$ cat config.mk
export PLATFORM = ihp-sg13g2
export DESIGN_NAME = t5_dmem
export DESIGN_NICKNAME = d
export VERILOG_FILES = /design/src/rtl/t5_dmem.sv
export SDC_FILE = /design/constraint.sdc
export NUM_CORES = 1
export LEC_CHECK = 0
export ABC_AREA = 1
export BUFFER_PORTS_ARGS = -buffer_cell sg13g2_buf_2
export CAP_MARGIN = 20
export CORE_ASPECT_RATIO = 2
export CORE_MARGIN = 25
export CORE_UTILIZATION = 51
export CTS_CLUSTER_DIAMETER = 40
export DETAILED_ROUTE_END_ITERATION = 8
export PLACE_DENSITY_LB_ADDON = 0.25
export SLEW_MARGIN = 20
export SYNTH_ARGS = -nofsm -noshare
export SYNTH_HDL_FRONTEND = slang
export SYNTH_SLANG_ARGS = --single-unit
export TNS_END_PERCENT = 5
$ cat constraint.sdc
create_clock -name sclk -period 1.6 [get_ports sclk]
set_clock_uncertainty 0.15 [all_clocks]
set_input_delay 0.08 -clock sclk [delete_from_list [all_inputs] [get_ports sclk]]
set_output_delay 0.08 -clock sclk [all_outputs]
set_load 0.1 [all_outputs]
$ cat src/rtl/t5_dmem.sv
// t5_dmem - X/M-stage load/store unit for the t5 pipeline.
//
// Decodes X-stage loads and stores, runs one Wishbone classic data cycle per
// aligned access, and holds the global pipeline enable (sena) low until that
// cycle finishes. Misaligned or illegal-width accesses never reach the bus and
// raise mmis; bus errors and timeouts end the cycle and raise mberr.
//
// Ports:
//   sclk, srst_n        clock (rising edge), asynchronous active-low reset
//   ihold               fetch-side stall request, honoured only while idle
//   xopc, xfn3          X-stage opcode [6:2] and funct3
//   xalu, xrs2          effective address and store data
//   dwb_ack, dwb_err    Wishbone slave responses
//   dwb_adr .. dwb_wre  registered Wishbone master outputs (cyc == stb)
//   xsel                combinational byte-lane select for t5_back
//   malu, mmis, mberr   M-stage ALU result, misalign flag, bus-error flag
//   sena                combinational global pipeline enable
module t5_dmem #(
    parameter int XLEN = 32,
    parameter int TOUT = 16
) (
    input  logic            sclk,
    input  logic            srst_n,
    input  logic            ihold,
    input  logic [4:0]      xopc,
    input  logic [2:0]      xfn3,
    input  logic [XLEN-1:0] xalu,
    input  logic [XLEN-1:0] xrs2,
    input  logic            dwb_ack,
    input  logic            dwb_err,
    output logic [XLEN-3:0] dwb_adr,
    output logic [XLEN-1:0] dwb_dto,
    output logic [3:0]      dwb_sel,
    output logic            dwb_stb,
    output logic            dwb_cyc,
    output logic            dwb_wre,
    output logic [3:0]      xsel,
    output logic [XLEN-1:0] malu,
    output logic            mmis,
    output logic            mberr,
    output logic            sena
);

    localparam logic S_IDLE = 1'b0;
    localparam logic S_REQ  = 1'b1;

    localparam int CW = $clog2(TOUT + 1);

    logic            state;
    logic [CW-1:0]   cnt;
    logic            tmo;
    logic            memop;
    logic            store;
    logic [1:0]      lane;
    logic [1:0]      a;
    logic [3:0]      sel;
    logic [XLEN-1:0] dto;
    logic            mis;
    logic            issue;
    logic            bus_end;
    logic            bus_fail;
    logic            unused_fn3;

    // funct3[2] only selects sign/zero extension, which t5_back handles.
    assign unused_fn3 = xfn3[2];

    always_comb begin
        store = (xopc == 5'b01000);
        memop = (xopc == 5'b00000) | store;
        lane  = xfn3[1:0];
        a     = xalu[1:0];
        sel   = 4'hF;
        dto   = xrs2;
        case (lane)
            2'b00: begin
                sel = 4'b0001 << a;
                dto = {4{xrs2[7:0]}};
            end
            2'b01: begin
                sel = a[1] ? 4'hC : 4'h3;
                dto = {2{xrs2[15:0]}};
            end
            default: begin
                sel = 4'hF;
                dto = xrs2;
            end
        endcase
        mis = memop & ((lane == 2'b11)
                     | ((lane == 2'b01) & a[0])
                     | ((lane == 2'b10) & (a != 2'b00)));
        xsel     = memop ? sel : 4'hF;
        issue    = (state == S_IDLE) & memop & ~mis;
        bus_end  = (state == S_REQ) & (dwb_ack | dwb_err | tmo);
        bus_fail = (state == S_REQ) & (dwb_err | tmo);
        if (!srst_n)
            sena = 1'b0;
        else if (state == S_REQ)
            sena = bus_end;
        else
            sena = ~issue & ~ihold;
    end

    assign dwb_cyc = dwb_stb;

    // The counter reaches TOUT-1 once TOUT REQ cycles have elapsed; the
    // registered tmo flag ends the cycle on the REQ cycle that follows.
    always_ff @(posedge sclk or negedge srst_n) begin
        if (!srst_n) begin
            state   <= S_IDLE;
            dwb_stb <= 1'b0;
            dwb_wre <= 1'b0;
            dwb_adr <= '0;
            dwb_sel <= '0;
            dwb_dto <= '0;
            cnt     <= '0;
            tmo     <= 1'b0;
        end else begin
            case (state)
                S_IDLE: begin
                    if (issue) begin
                        state   <= S_REQ;
                        dwb_stb <= 1'b1;
                        dwb_wre <= store;
                        dwb_adr <= xalu[XLEN-1:2];
                        dwb_sel <= sel;
                        dwb_dto <= dto;
                        cnt     <= '0;
                        tmo     <= 1'b0;
                    end
                end
                default: begin
                    if (bus_end) begin
                        state   <= S_IDLE;
                        dwb_stb <= 1'b0;
                        dwb_wre <= 1'b0;
                    end else begin
                        cnt <= cnt + CW'(1);
                        tmo <= (cnt == CW'(TOUT - 1));
                    end
                end
            endcase
        end
    end

    always_ff @(posedge sclk or negedge srst_n) begin
        if (!srst_n) begin
            malu  <= '0;
            mmis  <= 1'b0;
            mberr <= 1'b0;
        end else if (sena) begin
            malu  <= xalu;
            mmis  <= mis;
            mberr <= bus_fail;
        end
    end

endmodule

; ---- Word level (Yosys, flattened, before mapping)
; Index checks and enable logic that the tools add are counted.
[totals]
reg_bits = 109
mem_bits_ro = 0
latch_bits = 0
mem_bits_rw = 0
elab_cells = 65
inputBits = 77
output_inout_bits = 108
n_memories = 0
[op_classes]
muxes = 20
order_cmp = 0
shifts = 1
div_mod_pow = 0
n_addsub = 1
multipliers = 0
n_eq_ne = 7
reduce_logical = 7
bitwise_logic = 18
[ops]
columns = cell, count
row1 = 32-bit case mux with 2 select lines, 1
row2 = 5-bit two-way mux, 3
row3 = 1-bit two-way mux, 13
row4 = 5-bit by 4-bit equality test with 1-bit output (second input constant), 2
row5 = 1-bit bitwise AND, 8
row6 = 4-bit two-way mux, 2
row7 = 4-bit case mux with 2 select lines, 1
row8 = 1-bit OR, 6
row9 = 2-bit AND reduction, 3
row10 = 5-bit by 1-bit adder with 5-bit output (second input constant), 1
row11 = 5-bit logical NOT, 1
row12 = 2-bit equality test (second input constant), 2
row13 = 1-bit NOT, 4
row14 = 2-bit nonzero test, 2
row15 = 1-bit by 2-bit left shift with 4-bit output (first input constant), 1
row16 = 2-bit by 1-bit equality test with 1-bit output (second input constant), 1
row17 = 2-bit logical NOT, 1
row18 = 2-bit by 1-bit != test with 1-bit output (second input constant), 1
row19 = 2-bit != test (second input constant), 1

; ---- Logic depth before layout (Yosys ltp)
; Gate-level depths: netlist of the first run.
[depth]
depth_word = 11
depth_mapped = 11
ltp_nobuf = 9

; ---- Least setup slack after synthesis of the first run
; Ideal clock, no wire load.
[synth_path]
path_kind = register -> output
startpoint = register tmo
endpoint = output sena
arrival_ps = 1089
setup_slack_ps = 281
t_required_ps = 1370
path_stages_with_launch = 10
path_cell_list = dfrbpq_1 > nor2_2 > nand2_2 > nand2_1 > a21oi_1 > buf_4 > nand3_1 > buf_8 > buf_16 > inv_1
[synth_between]
elab_chain_cells = 4
[synth_rtl]
columns = item, line
row1 = "start, declared", 51  ; logic tmo;
row2 = "start signal, assigned", 138  ; tmo <= (cnt == CW'(TOUT - 1));
row3 = 1-bit OR, 93  ; bus_end = (state == S_REQ) & (dwb_ack | dwb_err | tmo);
row4 = 1-bit bitwise AND, 93
row5 = 1-bit two-way mux, 97  ; else if (state == S_REQ)
row6 = 1-bit two-way mux, 95  ; if (!srst_n)
row7 = "end, declared", 41  ; output logic sena
; Every way passes these cells.

; ---- Final worst setup path of the first run
[layout_path]
startpoint = register state
endpoint = register dwb_wre
[layout_between]
elab_chain_cells = 5
[layout_rtl]
columns = item, line
row1 = "start, declared", 49  ; logic state;
row2 = "start signal, assigned", 109  ; state <= S_IDLE;
row3 = "start signal, assigned", 121  ; state <= S_REQ;
row4 = "start signal, assigned", 133  ; state <= S_IDLE;
row5 = 1-bit NOT (no source line), n/a
row6 = 1-bit bitwise AND (2 in a row), 92  ; issue = (state == S_IDLE) & memop & ~mis;
row7 = 2-bit nonzero test (no source line), n/a
row8 = 2-bit AND reduction (no source line), n/a
row9 = "end signal, assigned", 123  ; dwb_wre <= store;
row10 = "end, declared", 36  ; output logic dwb_wre,
; Parallel ways exist; a longest one is shown, timed or not.
; A chain may end at the register's enable or synchronous reset.

==> impl_metrics.ini, run 1 <==
[route]
drt_first_iter_violations = 247
vias_per_cell = 5.77
route.vias.total = 4510
drt_drc_violations_left = 0
wl_per_cell_um = 30.4
ant_nets = 0
firstDrtPassIters = 4
wirelength_um = 23800

[clock_network]
cts_tree = built
cts_sinks = 109
clk-insertion-delay-late_ns = 0.30
htreeDepth = 4
numCtsBuffers = 17
cts-root-buf = buf_8
clock_tree.buffer_depth = 2
path_clk_slew_ns = 0.03

[floorplanning]
die_h_um = 240
boundaryPins = 185
rows = 49
starting_density_of_the_core_pct = 52.6
chipWidth_um = 145
core-area_um2 = 17500
die-area_um2 = 34800
well_tap_count = 0

[global_routing]
grt_first_pass_wirelength_um = 35700
global_route.overflow_total = 0
largest_net_degree_at_the_start_of_global_routing = 17
first_global_vias = 4823
track_usage_pct = 9.32
grt_util_metal3_pct = 13.9
grt.metal2_usage_pct = 24.2
grt_util_metal4_pct = 0.404
antenna_found_initial = 0
grt_most_used_layer = Metal2

[power_and_ir_drop]
seq_power_share_pct = 46.3
power.internal_mw = 6.58
pwr-share-clk_pct = 22.9
max-vdd-ir-drop_mv = 12.5
pwr-share-comb_pct = 30.8
p_per_area_nw_per_um2 = 765
power.share.switching_pct = 33.3
p_switching_mw = 3.28
total_leakage_power_nw = 418

[worst_hold_path]
holdCritPathClass = in2reg

[finish]
syn2layout_area_growth_pct = 40.0
final_layout_size_suffix_gt1_share_pct = 35.8
final_area_um2 = 12900
antennaDiodeCount = 0
nets = 858
multi_input_comb_area_um2 = 3190
fillCellCount = 696
area.sequential_um2 = 5340

[synth]
post_synth_most_frequent_cells = 109 x dfrbpq_1, 74 x nand2_1, 62 x nand2_2, 46 x mux2_1, 42 x o21ai_1
post-synth-top-area-cell = dfrbpq_1
seq_area_frac_synth_pct = 58.0
synth_top_area_share_pct = 58.0
yosys.cell_count.top_type = dfrbpq_1
synth_cells = 470
yosys_warnings = 1
mappedNetlistArea_um2 = 9210
yosysUniqueCellTypes = 18
netlist_top_cells_area = dfrbpq_1 58%, mux2_1 9.1%, nand2_2 7.3%
synth_fp_nets = 547
synth.ff_latch_count = 109
ys_dominant_reg_cell = dfrbpq_1
synth.avg_cell_area_um2 = 19.6

[sta]
number_of_max_fanout_violations_in_the_final_report = 1
max_slew.worst_pin.slew_ns = 0.406
setup_total_negative_slack_ns = 0
setup_viol = 0
timing.final.hold_violations = 1
slew_headroom_pct = 83.8
maxClockFrequency_ghz = 0.654
report.final.slew_viol_count = 0
final_min_period_over_clock_period_pct = 95.6
whs_ns = -0.00175
rsz_0062_raised_after_global_routing = false
timing.final.ws_setup_ns = 0.0701
final.min_clock_period_ns = 1.53

[place]
post-place-ws_ns = 0.179
routabilityCongestion = 0.595
postPlaceCellArea_um2 = 10900
port_buffers = 183
detailed_place_hpwl_um = 18000

[critical_path]
critical_path_peak_fanout = 5
timing.critical_path.max_delay_family = buffers and inverters
critical_path_class = reg2reg
worstPathCellList = nor2_1, nand2_1, dlygate4sd3_1, a21oi_1, dlygate4sd3_1
critPathLaunchType = flip-flop
worst_path_max_delay_cell = dlygate4sd3_1
critical-path-top-cell-by-count = dlygate4sd3_1
critPathRequiredTime_ns = 1.63
worst-endpoint-arrival_ns = 1.56
worstPathBufferInverterCount = 2
cp_slowest_stage_delay_ns = 0.39
setup.worst_path.end_class = flip-flop

[status]
outcome = complete, but fails checks
failed_checks = negative hold slack, max-fanout violations

[job]
cap_violations = 0
[power groups by stage]
| stage | Sequential (mW) | Clock, mW | Combinational [mW] |
|---|---|---|---|
| 6_report | 4.57 | 2.26 | 3.03 |
| 3_5_place_dp | 4.59 | 0 | 2.91 |
| 3_3_place_gp | 4.57 | 0 | 2.89 |
| 2_1_floorplan | 6.34 | 0 | 0.470 |
| 4_1_cts | 4.56 | 2.29 | 3.04 |
| 5_1_grt | 4.61 | 2.38 | 3.15 |
[per-stage QoR]
| stage | utilization, % | hold WS, ns | instances | power (mW) |
|---|---|---|---|---|
| global route | 73.6 | 0.0195 | 782 | 10.1 |
| floorplan | - | 0.0270 | 470 | 6.81 |
| global placement | 62.4 | 0.110 | 689 | 7.46 |
| CTS | 73.5 | 0.00430 | 781 | 9.89 |
| finish | 73.6 | -0.00175 | 782 | 9.86 |
| detailed placement | 62.4 | 0.118 | 689 | 7.50 |
[tightest hold or removal path: cells and delay by family]
kind            cells  cell delay, ns
simple gates        4            0.21
buf+inv             1            0.06
compound gates      1            0.06
[flip-flops by register name (all words and copies together), names as in the netlist]
register / count
mmis: 1
tmo: 1
state: 1
dwb_dto: 32
dwb_wre: 1
cnt: 5
dwb_cyc: 1
mberr: 1
dwb_adr: 30
malu: 32
dwb_sel: 4
[metal layers]
metal   routed length [µm]  vias to the layer above
Metal1                   -                     2283
Metal2               12800                     2136
Metal3               10400                       91
Metal5                   0                        -
Metal4                 620                        0
[worst paths after layout]
kind,startpoint,end,slack [ns],cells past startpoint
max reg2reg,state,dwb_wre,0.07,5
max,state,dwb_wre,0.07,5
max in group asynchronous,srst_n,dwb_sel[3],0.58,5
min in group asynchronous,srst_n,malu[21],0.04,2
min reg2reg,dwb_dto[18],dwb_dto[18],0.14,2
min,xopc[2],dwb_dto[6],-0.002,6
[placed cells by master (no fill, tap or decap), types with 18 or more instances in the layout]
master	synthesis	layout
a21oi_1	18	18
buf_1	6	58
buf_2	4	188
dfrbpq_1	109	109
dlygate4sd3_1	0	72
inv_1	26	29
mux2_1	46	46
nand2_1	74	74
nand2_2	62	62
nand4_1	34	34
o21ai_1	42	42
[repair_timing]
item,CTS,global route
setup buffers,0,1
setup endpoints to repair,0,1
gates resized for setup,0,1
endpoints found under the hold margin,104,0
hold buffers,72,0
[cell type report]
type,instances,share of cell area (%)
clock buffers,17,5.81
clock inverters,3,0.127
inverters,27,1.18
multi-input cells,302,24.8
flip-flops and latches,109,41.4
repair buffers,324,26.7
[cells by family (layout without fill, tap and decap cells)]
kind of cell,count (synthesis),after routing,synth area share (%)
compound gates,60,60,5.91
buf+inv,59,371,7.39
flops,109,109,58.0
mux,46,46,9.06
simple gates,196,196,19.6
Note: power is estimated with default switching activity, not from simulation.
==> run 2, diff against run 1 <==
--- a/config.mk
+++ b/config.mk
@@ -8,9 +8,11 @@
 export ABC_AREA = 1
 export BUFFER_PORTS_ARGS = -buffer_cell sg13g2_buf_2
 export CAP_MARGIN = 20
+export CELL_PAD_IN_SITES_DETAIL_PLACEMENT = 0
+export CELL_PAD_IN_SITES_GLOBAL_PLACEMENT = 1
 export CORE_ASPECT_RATIO = 2
 export CORE_MARGIN = 25
-export CORE_UTILIZATION = 51
+export CORE_UTILIZATION = 41
 export CTS_CLUSTER_DIAMETER = 40
 export DETAILED_ROUTE_END_ITERATION = 8
 export PLACE_DENSITY_LB_ADDON = 0.25
==> run 2 against run 1 <==
The flow finishes with violations (max-fanout violations); die area up 17%; combinational power about the same; sequential power about the same; global-route usage down 1.5 points; total power about the same; wire length down 1.7%; core utilization down 14 points; register-to-register slack better by 0.13 ns; critical path type is now in2reg.
==> impl_metrics.ini, run 2 (synthesis gave the netlist of run 1 again) <==
[sta]
setup_viol = 0
final_min_period_over_clock_period_pct = 91.1
slew_headroom_pct = 84.8
maxClockFrequency_ghz = 0.686
max_slew.worst_pin.slew_ns = 0.381
report.final.slew_viol_count = 0
final.min_clock_period_ns = 1.46
number_of_max_fanout_violations_in_the_final_report = 1
timing.final.hold_violations = 0
rsz_0062_raised_after_global_routing = false
timing.final.ws_setup_ns = 0.143
whs_ns = 0.0398
setup_total_negative_slack_ns = 0

[finish]
syn2layout_area_growth_pct = 41.2
multi_input_comb_area_um2 = 3190
fillCellCount = 1104
mostFrequentLayoutCells = 189 x buf_2, 109 x dfrbpq_1, 74 x nand2_1, 74 x dlygate4sd3_1, 68 x buf_1
utilization_pct = 59.5
antennaDiodeCount = 0
final-instance-count-excl-fill = 794
final_layout_size_suffix_gt1_share_pct = 35.4
final_area_um2 = 13000
nets = 870
reg.largest.list = dwb_dto (32), malu (32), dwb_adr (30)
area.sequential_um2 = 5340
mostFrequentLayoutCell = buf_2

[status]
outcome = complete, but fails checks
failed_checks = max-fanout violations

[critical_path]
worst-endpoint-arrival_ns = 1.48
critical_path_peak_fanout = 1
critPathRequiredTime_ns = 1.63
critPathLaunchType = input port
crit-reg2reg-launch = state
cell_depth_of_the_worst_flop_to_flop_path = 7
critPathLaunch = xrs2[22]
setup.worst_path.end_class = flip-flop
critical_path_class = in2reg

[power_and_ir_drop]
p_per_area_nw_per_um2 = 759
max-vdd-ir-drop_mv = 8.80
total_power_mw = 9.86
total_leakage_power_nw = 668

[global_routing]
track_usage_pct = 7.80
largest_net_degree_at_the_start_of_global_routing = 17
grt_first_pass_wirelength_um = 34900
antenna_found_initial = 0
global_route.overflow_total = 0
first_global_vias = 4857

[route]
drt_drc_violations_left = 0
firstDrtPassIters = 4
wl_per_cell_um = 29.4
wirelength_um = 23400
vias_per_cell = 5.62
ant_nets = 0
route.metal4.wl_um = 343
drt_first_iter_violations = 185
route.vias.total = 4463
top_layer = Metal4
dr_wl_metal3_um = 11200
wl_metal2_um = 11800

[floorplanning]
starting_density_of_the_core_pct = 42.1
die_h_um = 262
rows = 55
chipWidth_um = 156
boundaryPins = 185
die-area_um2 = 40900
well_tap_count = 0
core-area_um2 = 21900

[place]
detailed_place_hpwl_um = 18500
postPlaceCellArea_um2 = 11000
post-place-ws_ns = 0.174
placed_cells = 694
port_buffers = 183
routabilityCongestion = 0.586

[clock_network]
cts-root-buf = buf_8
htreeDepth = 4
cts_tree = built
path_clk_slew_ns = 0.03
clock_tree.buffer_depth = 2
clk-insertion-delay-late_ns = 0.29
cts_sinks = 109
numCtsBuffers = 17

[worst_hold_path]
hold_start = xfn3[0]
holdCritPathClass = in2reg
hold_depth = 5

[job]
cap_violations = 0
## run 2: timing repair
item	4_1_cts	5_1_grt
endpoints found under the setup margin	1	1
endpoints found under the hold margin	103	0
setup buffers	0	6
hold buffers	74	0
resized for setup	1	2
## run 2: final timing paths
kind | slack, ns | to
setup / recovery | 0.14 | dwb_dto[22]
max in group asynchronous | 0.75 | dwb_adr[8]
min in group asynchronous | 0.05 | dwb_adr[15]
hold reg to reg | 0.14 | dwb_dto[19]
hold / removal | 0.04 | dwb_sel[0]
setup reg to reg | 0.20 | malu[29]
## run 2: power by group
part           switching (mW)  internal [mW]
combinational            2.31          0.713
clock                   0.777           1.50
sequential              0.198           4.36
## run 2: cell type report
type | instances | share of cell area, %
sequential | 109 | 41.1
multi-input combinational | 302 | 24.6
timing repair buffer | 336 | 27.3
clock buffer | 17 | 5.76
inverter | 27 | 1.19
clock inverter | 3 | 0.126
## run 2: metal layers
layer,track usage [%],up-vias
Metal5,0,-
Metal4,0.0773,0
Metal3,13.1,55
Metal2,18.6,2102
Metal1,-,2306
## run 2: worst max-delay path: stages
cell,delay [ns]
dlygate4sd3_1,0.36
buf_2,0.08
nand2_1,0.03
dlygate4sd3_1,0.37
o21ai_1,0.05
dlygate4sd3_1,0.39
mux2_1,0.12
==> run 3, diff against run 2 <==
--- a/config.mk
+++ b/config.mk
@@ -6,15 +6,16 @@
 export NUM_CORES = 1
 export LEC_CHECK = 0
 export ABC_AREA = 1
-export BUFFER_PORTS_ARGS = -buffer_cell sg13g2_buf_2
+export BUFFER_PORTS_ARGS = -buffer_cell sg13g2_buf_4
 export CAP_MARGIN = 20
 export CELL_PAD_IN_SITES_DETAIL_PLACEMENT = 0
 export CELL_PAD_IN_SITES_GLOBAL_PLACEMENT = 1
 export CORE_ASPECT_RATIO = 2
 export CORE_MARGIN = 25
-export CORE_UTILIZATION = 41
+export CORE_UTILIZATION = 37
 export CTS_CLUSTER_DIAMETER = 40
 export DETAILED_ROUTE_END_ITERATION = 8
+export MAX_ROUTING_LAYER = Metal4
 export PLACE_DENSITY_LB_ADDON = 0.25
 export SLEW_MARGIN = 20
 export SYNTH_ARGS = -nofsm -noshare
==> constraint.sdc (replaced) <==
create_clock -name sclk -period 1.3 [get_ports sclk]
set_clock_uncertainty 0.15 [all_clocks]
set_input_delay 0.065 -clock sclk [delete_from_list [all_inputs] [get_ports sclk]]
set_output_delay 0.065 -clock sclk [all_outputs]
set_load 0.1 [all_outputs]
==> run 3 against run 2 <==
The run still ends with max-fanout violations unresolved; wire length grew 2.3%; clock power grew 24%; sequential share of layout area shrank 3.9 points; cell area grew 11%; highest routed layer unchanged; global-route usage grew 2.4 points; die area grew 8.0%; critical path type is now reg2out; critical endpoint is now sena; flip-flop and latch count is the same; register-to-register slack lost 0.15 ns; first-iteration DRC count shrank 25%; critical path depth grew 1.
==> impl_metrics.ini, run 3 (synthesis gave the netlist of run 1 again) <==
[worst_hold_path]
hold_depth = 4
holdCritPathClass = in2reg
hold_end = dwb_dto[11]
hold_start = xfn3[0]

[critical_path]
timing.critical_path.max_delay_family = simple AND/OR/NAND/NOR gates
worst_path_max_delay_cell = dfrbpq_2
critical-path-top-cell-by-count = nand2_2
crit-reg2reg-launch = tmo
critical_path_class = reg2out
worstPathBufferInverterCount = 3
setup.worst_path.end_class = output port
timing.reg2reg.setup_slack_ns = 0.05
cp_slowest_stage_delay_ns = 0.19
critical_path_peak_fanout = 3
cell_depth_of_the_worst_flop_to_flop_path = 7
critPathLaunchType = flip-flop
critPathRequiredTime_ns = 1.09
r2r_end = tmo
worst-endpoint-arrival_ns = 1.07
worstPathCellList = nor2_2, nand2_2, nand2_2, a21oi_2, nand3_1, buf_8, inv_8, buf_16

[sta]
report.final.slew_viol_count = 0
timing.final.hold_violations = 0
number_of_max_fanout_violations_in_the_final_report = 1
max_slew.worst_pin.slew_ns = 0.238
setup_total_negative_slack_ns = 0
final_min_period_over_clock_period_pct = 98.6
slew_headroom_pct = 90.5
setup_viol = 0
maxClockFrequency_ghz = 0.780
rsz_0062_raised_after_global_routing = true
final.min_clock_period_ns = 1.28

[global_routing]
global_route.overflow_total = 0
first_global_vias = 4953
track_usage_pct = 10.2
antenna_found_initial = 0
largest_net_degree_at_the_start_of_global_routing = 17
grt_first_pass_wirelength_um = 35900

[power_and_ir_drop]
p_switching_mw = 4.09
power.internal_mw = 8.48
max-vdd-ir-drop_mv = 11.7
pwr-share-comb_pct = 32.8
p_per_area_nw_per_um2 = 875
seq_power_share_pct = 44.8
pwr-share-clk_pct = 22.4
power.share.switching_pct = 32.5
total_leakage_power_nw = 764

[route]
wirelength_um = 23900
dr_wl_metal3_um = 11400
wl_per_cell_um = 29.7
wl_metal2_um = 12100
route.metal4.wl_um = 428
drt_drc_violations_left = 0
firstDrtPassIters = 4
ant_nets = 0
drt_first_iter_violations = 139
vias_per_cell = 5.56
route.vias.total = 4480
top_layer = Metal4

[floorplanning]
boundaryPins = 185
die-area_um2 = 44100
core-area_um2 = 24300
rows = 58
well_tap_count = 0
chipWidth_um = 162
starting_density_of_the_core_pct = 37.9
die_h_um = 273

[clock_network]
htreeDepth = 4
cts_sinks = 109
clock_tree.buffer_depth = 2
numCtsBuffers = 17
path_clk_slew_ns = 0.03
cts-root-buf = buf_8
cts_tree = built
clk-insertion-delay-late_ns = 0.29

[finish]
fillCellCount = 1242
final-instance-count-excl-fill = 806
mostFrequentLayoutCell = buf_4
syn2layout_area_growth_pct = 56.1
mostFrequentLayoutCells = 189 x buf_4, 107 x dfrbpq_1, 77 x dlygate4sd3_1
final_layout_size_suffix_gt1_share_pct = 38.3
reg.largest.list = dwb_dto (32), malu (32), dwb_adr (30)
nets = 882
antennaDiodeCount = 0
final_area_um2 = 14400

[place]
placed_cells = 702
port_buffers = 183
detailed_place_hpwl_um = 18900
routabilityCongestion = 0.739
postPlaceCellArea_um2 = 12200

[status]
failed_checks = max-fanout violations
outcome = complete, but fails checks

[job]
cap_violations = 0
-- run 3: cell count changes in the layout (fill, tap and decap cells not counted), moves of 2 or more --
| cell | before | now |
|---|---|---|
| buf_16 | 17 | 19 |
| buf_8 | 4 | 11 |
| buf_4 | 1 | 189 |
| dfrbpq_1 | 109 | 107 |
| buf_2 | 189 | 16 |
| buf_1 | 68 | 53 |
| dlygate4sd3_1 | 74 | 77 |
| dfrbpq_2 | 0 | 2 |
-- run 3: per-stage QoR --
| step | utilization [%] | setup WS [ns] | total power [mW] | hold slack (ns) |
|---|---|---|---|---|
| final | 59.1 | 0.0185 | 12.6 | 0.0371 |
| after global routing | 59.1 | -0.0771 | 13.0 | 0.0371 |
| after CTS | 59.1 | -0.0344 | 12.7 | 0.00181 |
| after detailed placement | 50.3 | 0.0333 | 9.65 | 0.0994 |
| after global placement | 50.3 | 0.0496 | 9.62 | 0.0978 |
| after floorplan | - | 0.135 | 8.38 | 0.0120 |
-- run 3: routing by layer --
layer | vias to the layer above | global-route usage, %
Metal1 | 2337 | -
Metal2 | 2093 | 17.8
Metal3 | 50 | 12.1
Metal4 | 0 | 0.269
Metal5 | - | -
-- run 3: timing repair --
action,CTS,global route
hold endpoints to repair,112,0
setup buffers,10,1
hold buffers,77,0
pin swaps,3,1
setup endpoints to repair,1,93
gates resized for setup,9,5
-- run 3: worst register-to-register path, stage by stage, from the launching register on --
cell and delay (ns):
dfrbpq_2 0.19, nor2_2 0.06, nand2_2 0.06, nor2_2 0.08, dlygate4sd3_1 0.39, buf_1 0.08
nand3_1 0.07, o21ai_1 0.05
-- run 3: power groups by stage --
| stage | combinational [mW] | sequential [mW] | clock [mW] |
|---|---|---|---|
| 3_3_place_gp | 3.96 | 5.66 | 0 |
| 2_1_floorplan | 0.579 | 7.80 | 0 |
| 6_report | 4.12 | 5.64 | 2.82 |
| 4_1_cts | 4.16 | 5.65 | 2.89 |
| 5_1_grt | 4.28 | 5.69 | 3.00 |
| 3_5_place_dp | 3.99 | 5.67 | 0 |
-- run 3: cell type report --
cell class | count | area (µm²) | share of cell area (%)
clock inverter | 3 | 16.3 | 0.114
clock buffer | 17 | 749 | 5.21
inverter | 27 | 165 | 1.15
sequential | 109 | 5340 | 37.2
timing repair buffer | 348 | 4900 | 34.1
multi-input combinational | 302 | 3200 | 22.3
-- run 3: how the worst max path moves through the flow --
stage	slack [ns]	to	cells past startpoint	start
2_1_floorplan	0.13	sena	9	tmo
3_5_place_dp	0.03	malu[29]	7	state
4_1_cts	-0.03	sena	6	state
3_3_place_gp	0.05	malu[26]	7	state
5_1_grt	-0.08	sena	8	tmo
6_report	0.02	sena	8	tmo
